==> src/rtl/lzss_compress.sv <==
`default_nettype none
// +----------------------------------------------------------------------------+
// | lzss_compress : byte-serial LZSS encoder (literal / MARKER,len,off tokens)  |
// | Optional: LZSS_COMPRESS_STATS_EN adds stat_in_bytes / stat_out_bytes.       |
// | Revision: 1.0                                                               |
// +----------------------------------------------------------------------------+
module lzss_compress #(
  parameter logic [7:0] MARKER    = 8'h7E,
  parameter int         WIN_DEPTH = 255,
  parameter int         MAX_LEN   = 16,
  parameter int         MIN_LEN   = 4
) (
  input  logic        clk,
  input  logic        rst,
  input  logic [7:0]  in_data,
  input  logic        in_valid,
  input  logic        in_last,
  output logic        in_ready,
  output logic [7:0]  out_data,
  output logic        out_valid,
  output logic        out_last,
  input  logic        out_ready,
`ifdef LZSS_COMPRESS_STATS_EN
  output logic        busy,
  output logic [31:0] stat_in_bytes,
  output logic [31:0] stat_out_bytes
`else
  output logic        busy
`endif
);

  localparam int         LW    = (MAX_LEN > 1) ? $clog2(MAX_LEN) : 1;
  localparam logic [7:0] c_win = 8'(WIN_DEPTH);
  localparam logic [7:0] c_max = 8'(MAX_LEN);
  localparam logic [7:0] c_min = 8'(MIN_LEN);

  typedef enum logic [2:0] {
    S_HDR    = 3'd0,
    S_FILL   = 3'd1,
    S_SEARCH = 3'd2,
    S_EMIT   = 3'd3,
    S_SEND   = 3'd4,
    S_SHIFT  = 3'd5
  } state_t;

  state_t     r_state;
  logic [7:0] r_hist [0:255];
  logic [7:0] r_la   [0:MAX_LEN-1];
  logic [7:0] r_wr_ptr, r_hist_cnt, r_la_cnt;
  logic       r_last_seen, r_final;
  logic [7:0] r_off, r_k, r_best_len, r_best_off, r_cons, r_b1, r_b2;
  logic [1:0] r_nbeats, r_beat;

  logic       w_in_fire, w_out_fire, w_eq, w_tok, w_fin;
  logic [7:0] w_omax, w_lim, w_hidx, w_cons;

  assign w_in_fire  = in_valid & in_ready;
  assign w_out_fire = out_valid & out_ready;
  assign w_omax     = (r_hist_cnt < c_win) ? r_hist_cnt : c_win;
  assign w_lim      = (r_off < r_la_cnt) ? r_off : r_la_cnt;
  assign w_hidx     = r_wr_ptr - r_off + r_k;
  assign w_eq       = (r_k < w_lim) && (r_hist[w_hidx] == r_la[r_k[LW-1:0]]);
  assign w_tok      = (r_best_len >= c_min);
  assign w_cons     = w_tok ? r_best_len : 8'd1;
  assign w_fin      = r_last_seen && (r_la_cnt == w_cons);

  // Storage arrays carry no reset; validity is tracked by the counters below.
  always_ff @(posedge clk) begin
    if (r_state == S_SHIFT) begin
      r_hist[r_wr_ptr] <= r_la[0];
      for (int i = 0; i < MAX_LEN - 1; i++) r_la[i] <= r_la[i+1];
    end else if (r_state == S_FILL && w_in_fire) begin
      r_la[r_la_cnt[LW-1:0]] <= in_data;
    end
  end

  always_ff @(posedge clk or posedge rst) begin
    if (rst) begin
      r_state     <= S_HDR;
      r_wr_ptr    <= '0;
      r_hist_cnt  <= '0;
      r_la_cnt    <= '0;
      r_last_seen <= 1'b0;
      r_final     <= 1'b0;
      r_off       <= '0;
      r_k         <= '0;
      r_best_len  <= '0;
      r_best_off  <= '0;
      r_cons      <= '0;
      r_b1        <= '0;
      r_b2        <= '0;
      r_nbeats    <= '0;
      r_beat      <= '0;
      in_ready    <= 1'b0;
      out_data    <= '0;
      out_valid   <= 1'b0;
      out_last    <= 1'b0;
      busy        <= 1'b0;
    end else begin
      case (r_state)
        S_HDR: begin
          if (!out_valid) begin
            out_data  <= MARKER;
            out_valid <= 1'b1;
          end else if (out_ready) begin
            out_valid <= 1'b0;
            in_ready  <= 1'b1;
            r_state   <= S_FILL;
          end
        end
        S_FILL: begin
          if (w_in_fire) begin
            r_la_cnt <= r_la_cnt + 8'd1;
            busy     <= 1'b1;
            if (in_last) r_last_seen <= 1'b1;
            if (in_last || (r_la_cnt + 8'd1 == c_max)) begin
              in_ready   <= 1'b0;
              r_state    <= S_SEARCH;
              r_off      <= 8'd1;
              r_k        <= '0;
              r_best_len <= '0;
              r_best_off <= '0;
            end
          end
        end
        S_SEARCH: begin
          if (w_omax == 8'd0) begin
            r_state <= S_EMIT;
          end else if (w_eq) begin
            r_k <= r_k + 8'd1;
          end else begin
            if (r_k > r_best_len) begin
              r_best_len <= r_k;
              r_best_off <= r_off;
            end
            // r_k can only equal the lookahead count when the match is maximal.
            if (r_k == r_la_cnt || r_off == w_omax) begin
              r_state <= S_EMIT;
            end else begin
              r_off <= r_off + 8'd1;
              r_k   <= '0;
            end
          end
        end
        S_EMIT: begin
          r_cons    <= w_cons;
          r_final   <= w_fin;
          r_beat    <= '0;
          out_valid <= 1'b1;
          r_state   <= S_SEND;
          if (w_tok || r_la[0] == MARKER) begin
            out_data <= MARKER;
            r_b1     <= w_tok ? r_best_len : 8'd0;
            r_b2     <= w_tok ? r_best_off : 8'd0;
            r_nbeats <= 2'd3;
            out_last <= 1'b0;
          end else begin
            out_data <= r_la[0];
            r_nbeats <= 2'd1;
            out_last <= w_fin;
          end
        end
        S_SEND: begin
          if (w_out_fire) begin
            if (r_beat + 2'd1 == r_nbeats) begin
              out_valid <= 1'b0;
              out_last  <= 1'b0;
              if (out_last) busy <= 1'b0;
              r_state   <= S_SHIFT;
            end else begin
              r_beat   <= r_beat + 2'd1;
              out_data <= (r_beat == 2'd0) ? r_b1 : r_b2;
              out_last <= r_final && (r_beat == 2'd1);
            end
          end
        end
        S_SHIFT: begin
          r_wr_ptr <= r_wr_ptr + 8'd1;
          if (r_hist_cnt != 8'hFF) r_hist_cnt <= r_hist_cnt + 8'd1;
          r_la_cnt <= r_la_cnt - 8'd1;
          r_cons   <= r_cons - 8'd1;
          if (r_cons == 8'd1) begin
            if (!r_last_seen) begin
              in_ready <= 1'b1;
              r_state  <= S_FILL;
            end else if (r_la_cnt != 8'd1) begin
              r_state    <= S_SEARCH;
              r_off      <= 8'd1;
              r_k        <= '0;
              r_best_len <= '0;
              r_best_off <= '0;
            end else begin
              r_wr_ptr    <= '0;
              r_hist_cnt  <= '0;
              r_last_seen <= 1'b0;
              r_state     <= S_HDR;
            end
          end
        end
        default: r_state <= S_HDR;
      endcase
    end
  end

`ifdef LZSS_COMPRESS_STATS_EN
  // Counters restart on a stream's first input so the previous totals stay
  // readable; the already-sent header is credited at that restart.
  always_ff @(posedge clk or posedge rst) begin
    if (rst) begin
      stat_in_bytes  <= '0;
      stat_out_bytes <= '0;
    end else if (w_in_fire && !busy) begin
      stat_in_bytes  <= 32'd1;
      stat_out_bytes <= 32'd1;
    end else begin
      if (w_in_fire) stat_in_bytes <= stat_in_bytes + 32'd1;
      if (w_out_fire && r_state != S_HDR) stat_out_bytes <= stat_out_bytes + 32'd1;
    end
  end
`endif

endmodule
`default_nettype wire

==> config.mk <==
export PLATFORM = asap7
export DESIGN_NAME = lzss_compress
export DESIGN_NICKNAME = d
export VERILOG_FILES = /design/src/rtl/lzss_compress.sv
export SDC_FILE = /design/constraint.sdc
export NUM_CORES = 2
export LEC_CHECK = 0
export ABC_AREA = 1
export BUFFER_PORTS_ARGS = -buffer_cell BUFx2_ASAP7_75t_R
export CELL_PAD_IN_SITES_DETAIL_PLACEMENT = 1
export CELL_PAD_IN_SITES_GLOBAL_PLACEMENT = 1
export CORE_MARGIN = 1
export CORE_UTILIZATION = 50
export CORNER = TC
export DETAILED_ROUTE_END_ITERATION = 12
export MAX_ROUTING_LAYER = M5
export PLACE_DENSITY_LB_ADDON = 0.1
export SLEW_MARGIN = 20
export SYNTH_ARGS = -nofsm -noshare
export SYNTH_HDL_FRONTEND = slang
export SYNTH_SLANG_ARGS = --single-unit
==> constraint.sdc <==
# times in ps, capacitances in fF
create_clock -name clk -period 1252 [get_ports clk]
set_input_delay 0 -clock clk [delete_from_list [all_inputs] [get_ports clk]]
set_output_delay 0 -clock clk [all_outputs]
set_load 5 [all_outputs]
After elaboration in Yosys (flattened, before gate mapping)
Memories as Yosys holds them, arrays and structs flattened. Index checks and enable logic that the tools add are counted.

Eq/ne operators: 37. $lt $le $gt $ge: 5. Bitwise gates (word level): 2. Add/subtract/negate cells: 10. Reductions and logical operators: 31. Mux-type cells: 99.

Operators by type and width (number): 2-to-1 mux 8 bit (41); one-hot mux 8 bit (3 select lines) (5); adder 8 x 1 -> 8 bit (second input constant) (5); equality test 8 bit (4); one-hot mux 8 bit (2 select lines) (2); 2-to-1 mux 3 bit (10); inequality test 2 bit (second input constant) (15); 2-to-1 mux 1 bit (28); AND reduction 9 bit (3); one-hot mux 3 bit (6 select lines) (1); < comparator 8 bit (2); subtractor 8 x 1 -> 8 bit (second input constant) (2); 2-to-1 mux 2 bit (5); inequality test 3 bit (second input constant) (3); nonzero test 3 bit (3); adder 8 bit (1); equality test 8 x 1 -> 1 bit (second input constant) (1); equality test 8 x 5 -> 1 bit (second input constant) (1); equality test 8 x 7 -> 1 bit (second input constant) (1); greater-or-equal comparator 8 x 3 -> 1 bit (second input constant) (1); > comparator 8 bit (1); zero test 8 bit (1); < comparator 8 bit (second input constant) (1); inequality test 8 x 1 -> 1 bit (second input constant) (1); other kinds (26) (46).

Bits in registers: 101. Bits in writable memories: 2176. Memories kept: 2. Output and inout bits: 12. Input port bits: 13.

Memory list: r_hist (depth 256, width 8, read ports 1, clocked after Yosys merged registers in 0, wr ports 1, line 47) `logic [7:0] r_hist [0:255];`; r_la (depth 16, width 8, read ports 17, clocked after Yosys merged registers in 0, wr ports 15, line 48) `logic [7:0] r_la [0:MAX_LEN-1];`.

Depth between registers and ports, before layout
Depth after elaboration: 8. Depth in mapped cells: 27. Depth with buffers taken out: 23.

Least setup slack after synthesis
OpenSTA, ideal clock, no wires.

Path type: register to register. Start: register r_off[1]. End: register r_best_len[5]. Clock period less this slack: 800.2 ps. Slack: 451.8 ps. Setup time: 21.8 ps. Data required time: 1230.2 ps. Arrival time: 778.4 ps. Cell stages (with the launch flop): 25. Cell sequence: DFFASRHQNx1 BUFx2 INVx1 FAx1 INVx1 FAx1 OA21x2 OAI22x1 FAx1 INVx1 FAx1 FAx1 XOR2x2 INVx1 BUFx2 AOI21x1 OAI21x1 NAND2x1 NOR2x1 NAND3x2 NOR2x2 AOI21x1 BUFx12f NAND2x2 NAND2x2.

Word-level cells in the longest chain between the ends: 7. Elaborated cells between the ends (all ways): 10.

RTL lines: start, declared (line 51) `logic [7:0] r_off, r_k, r_best_len, r_best_off, r_cons, r_b1, r_b2;`; start signal, assigned (line 140) `r_off <= r_off + 8'd1;`; subtractor 8 bit (line 61) `assign w_hidx = r_wr_ptr - r_off + r_k;`; adder 8 bit (line 61); memory read (256 x 8 bit); equality test 8 bit (line 62) `assign w_eq = (r_k < w_lim) && (r_hist[w_hidx] == r_la[r_k[LW-1:0]]);`; logical AND 1 bit * (line 62); inequality test 2 bit (no source line) *; AND reduction 9 bit (no source line) *; end signal, assigned (line 133) `r_best_len <= r_k;`; end, declared (line 51).

Mark *: on every way between the ends. The rest lies on a longest branch, timed or not. A chain may end at the register's enable or synchronous reset.

Worst setup path after layout
Start: register r_k[3]. End: register r_best_len[0].

Word-level cells in the longest chain between the ends: 6. Elaborated cells between the ends (all ways): 10.

RTL lines: start, declared (line 51); start signal, assigned (line 130) `r_k <= r_k + 8'd1;`; adder 8 bit (line 61); memory read (256 x 8 bit); equality test 8 bit (line 62); logical AND 1 bit (line 62); inequality test 2 bit (no source line); AND reduction 9 bit (no source line) *.

Marks and branches as above.

==> out/summary.md <==
The path with the worst hold slack has its endpoint at r_la[1][1]. Pin count of the biggest net entering global routing: 99. The sum of routed wire segments on M2 was 19.8 mm; the detailed router's first-iteration violation count was 2,190. The tightest min-delay check is of the input port to register type. The floorplan step defined a die boundary enclosing 3750 µm². The tools report the hold violation total from the final report as 0. Setup slack on the worst reg-to-reg path comes out at 172 ps. After floorplanning, the core was divided into 219 placement rows. The measured slew at the worst slew-check pin works out to 277 ps. Synthesis handed over a netlist of 14,100 instances.

The area growth from synthesis to layout is 2.39%. Leaving out fill and tap cells, the most frequent cells in the layout are DFFHQNx1 (2,168), NOR2x1 (1,880), NAND2x1 (1,820). Detailed routing placed a total of 24.8 mm of wire on M3. The first global-routing pass estimated 71.6 mm of wire. For this design, the sink count on the clock tree is 2,277.

Sorting the synthesized cells by area gives the leading types as DFFHQNx1 (36%), NOR2x1 (9.4%), NAND2x1 (9.1%). Die extent in y: 61.2 µm. The logs give 4.65 mm for the routed length on M4 and 38.4% for the part of the Yosys area used for sequential elements. The tools report the worst max-slew margin expressed relative to the limit as 13.5%. The maximum clock frequency is 0.926 GHz.

The type of the worst setup path was register to register. On the final layout, the worst clock skew is 12.7 ps. The area share of the largest cell type after synthesis was 36.2%.

The most common cell type on the critical path is OAI21x1. The tools report the via count of the first global-routing pass as 112,000. The non-filler instance count after layout is 14,300, and the number of buffers added by the clock tree synthesis step is 139. The number of cells after detailed placement is 13,900, and the CTS H-tree depth is 4. Clock-pin slew was measured on the worst setup and hold paths at 17 ps. For this design, the CTS-stage hold fixing added 93 buffers.

The worst setup path is launched from a register. The mean number of vias per cell is 8.64. The largest individual stage delay along the critical path comes from the cell DFFASRHQNx1. Max-cap violations in this run came to 0. The maximum fanout along the worst path came out at 26.

The top metal layer carrying routed signals was M5. TritonCTS built the clock tree. For this run, design rule violations remaining after detail routing come to 0. In this run the remaining antenna-violating nets after routing total 0.

The flip-flop count of the largest register, all copies and words added was 2,048. For the overall fraction of global-route tracks in use, the log shows 20.1%. The repair_antennas step left the layout with diodes totalling 0. Counting the fill cells in the layout gives 22,800. The tree is rooted in a BUFx16f. The run gives 1 as the number of warning messages in the yosys log.

The final weighted congestion in routability-driven placement is 0.653. After detailed routing, the total wire length is 50.0 mm. The worst setup path is captured at a register. The number of pins exceeding their max-slew limit in the final report is 0, and the clock latency at the later pin of the worst-skew pair is 125 ps. Worst hold path stage count: 9. Leaving out fill and tap cells, the most frequent cell in the layout is DFFHQNx1. In the final design database the tool counted 13,500 nets.

The path depth of the worst reg2reg path was 20; the post-synthesis cell type count was 44. More flip-flops sit in one register than any other, and that register is r_hist. The flow ran to the end, and the final reports show no timing, DRC or antenna violations. The total of flip-flops plus latches after synthesis works out to 2,277.

Detailed placement ended at an HPWL of 30.7 mm. The required time of the critical path was 1353 ps; the largest stage delay on the critical path was 135 ps. In the final timing run, aggregate negative setup slack is 0 ps. 25 I/O pins were placed.

The signal on the critical path passes through FAx1 > AO22x1 > OAI22x1 > FAx1 > BUFx6f > INVx4 > BUFx24 > BUFx24 > BUFx3 > OAI21x1 > OAI21x1 > OAI21x1 > NOR2x1 > NOR2x1 > OAI21x1 > NAND2x1 > OR4x1 > NOR3x2 > OAI21x1 > NAND2x2. After clock tree synthesis, the setup repair step added 0 buffers. Setup violations remaining at the end of the flow were counted as 0.

The fraction of final layout cells with drive strength greater than 1 was 18.2%. Setup repair after global routing left no endpoint under its margin. Buffers placed on the I/O ports in this run total 24. The first TritonRoute pass finished after 5 iterations. The largest registers in the layout are r_hist x2048, r_la x128. The post-synthesis instance area was 1750 µm²; the shortest clock period the worst path allows after layout was 1080 ps. The biggest area contributor in the post-synthesis netlist is DFFHQNx1. The region available for standard cell placement spans 3500 µm². The die is 61.2 µm wide. For this block, the via count after detailed routing is 123,000. Each instance of the synthesized netlist takes up on average 0.125 µm². In this run the deepest clock path goes through 4 buffers. The share of the cycle needed by the critical path after routing works out to 86.3%. The worst register-to-register path ends at r_best_len[0]. Worst min-delay path startpoint: in_data[1]. Dividing the detail-routed wire length by the instance count gives 3.50 µm. Once the floorplan was initialized, standard cells occupied 50.1% of the core. After global routing the overflow that remains totals 0. The startpoint identified for the worst register-to-register timing path is r_k[3]. The worst endpoint data arrival time was 1181 ps.
==> cell usage after synthesis (all sizes together) <==
library cell	n
NOR3	3
OA22	5
DFFHQN	2176
OAI21	1064
OR2	153
AO22	28
OR4	6
AO32	15
NOR2	1882
AOI21	749
AO221	119
OA21	1466
AND2	155
DFFASRHQN	101
TIEHI	1
AOI22	3
OR3	43
NAND3	106
AOI221	8
AND3	223
OAI22	7
AND4	10
XOR2	43
INV	1188
BUF	1135
AOI211	71
NAND2	1840
FA	11
OR5	3
AO21	1432
OA211	30
==> area by class of cell <==
type / count / area (µm²) / share of cell area [%]
multi-input combinational: 9475 / 935 / 52.1
sequential: 2277 / 673 / 37.5
inverter: 1188 / 52.6 / 2.93
clock buffer: 214 / 72.6 / 4.04
tap: 659 / 19.2 / 1.07
tie: 101 / 4.42 / 0.246
clock inverter: 31 / 3.28 / 0.183
timing repair buffer: 332 / 35.0 / 1.95
==> worst max-delay path: cells and delay by family (launching register included) <==
family,cells,cell delay [ps]
DFF,1,135
buffers and inverters,5,193
and+or+nand+nor,6,243
AOI/OAI and AO/OA,7,179
adders and majority gates,2,217
==> cell families (layout without fill, tap and decap cells) <==
| kind of cell | Yosys count | after routing | share of synthesized area (%) |
|---|---|---|---|
| adder cells (fa/ha/maj) | 11 | 11 | 0.128 |
| buffers and inverters | 2323 | 1765 | 8.28 |
| flip-flops | 2277 | 2277 | 38.4 |
| AO/OA/AOI/OAI | 4997 | 4997 | 30.2 |
| other | 1 | 101 | 0.00250 |
| XOR/XNOR | 43 | 43 | 0.394 |
| AND/OR/NAND/NOR | 4424 | 4424 | 22.6 |
==> per-stage QoR <==
step,hold WS [ps],utilization [%],cell area [µm²],worst slack (ps)
2_1_floorplan,22.7,-,1760,452
3_3_place_gp,48.7,48.8,1710,204
5_1_grt,21.7,51.3,1790,144
3_5_place_dp,48.5,48.9,1710,183
4_1_cts,0.462,51.2,1790,183
6_report,30.0,51.3,1790,172
==> metal layers <==
metal,vias up,global-route usage (%)
M1,44600,-
M2,72000,37.7
M3,6424,32.7
M4,426,3.01
M5,0,1.60
M6,0,-
M7,-,-
==> how the worst max path moves through the flow <==
stage / from / to
global route: r_off[1] / r_best_len[3]
floorplan: r_off[1] / r_best_len[5]
finish: r_k[3] / r_best_len[0]
detailed placement: r_k[3] / r_best_len[3]
global placement: r_off[1] / r_best_len[2]
CTS: r_k[3] / r_best_len[5]
Power is not shown: default switching activity piles up to over one toggle a cycle in this logic, so the estimate is an artifact.
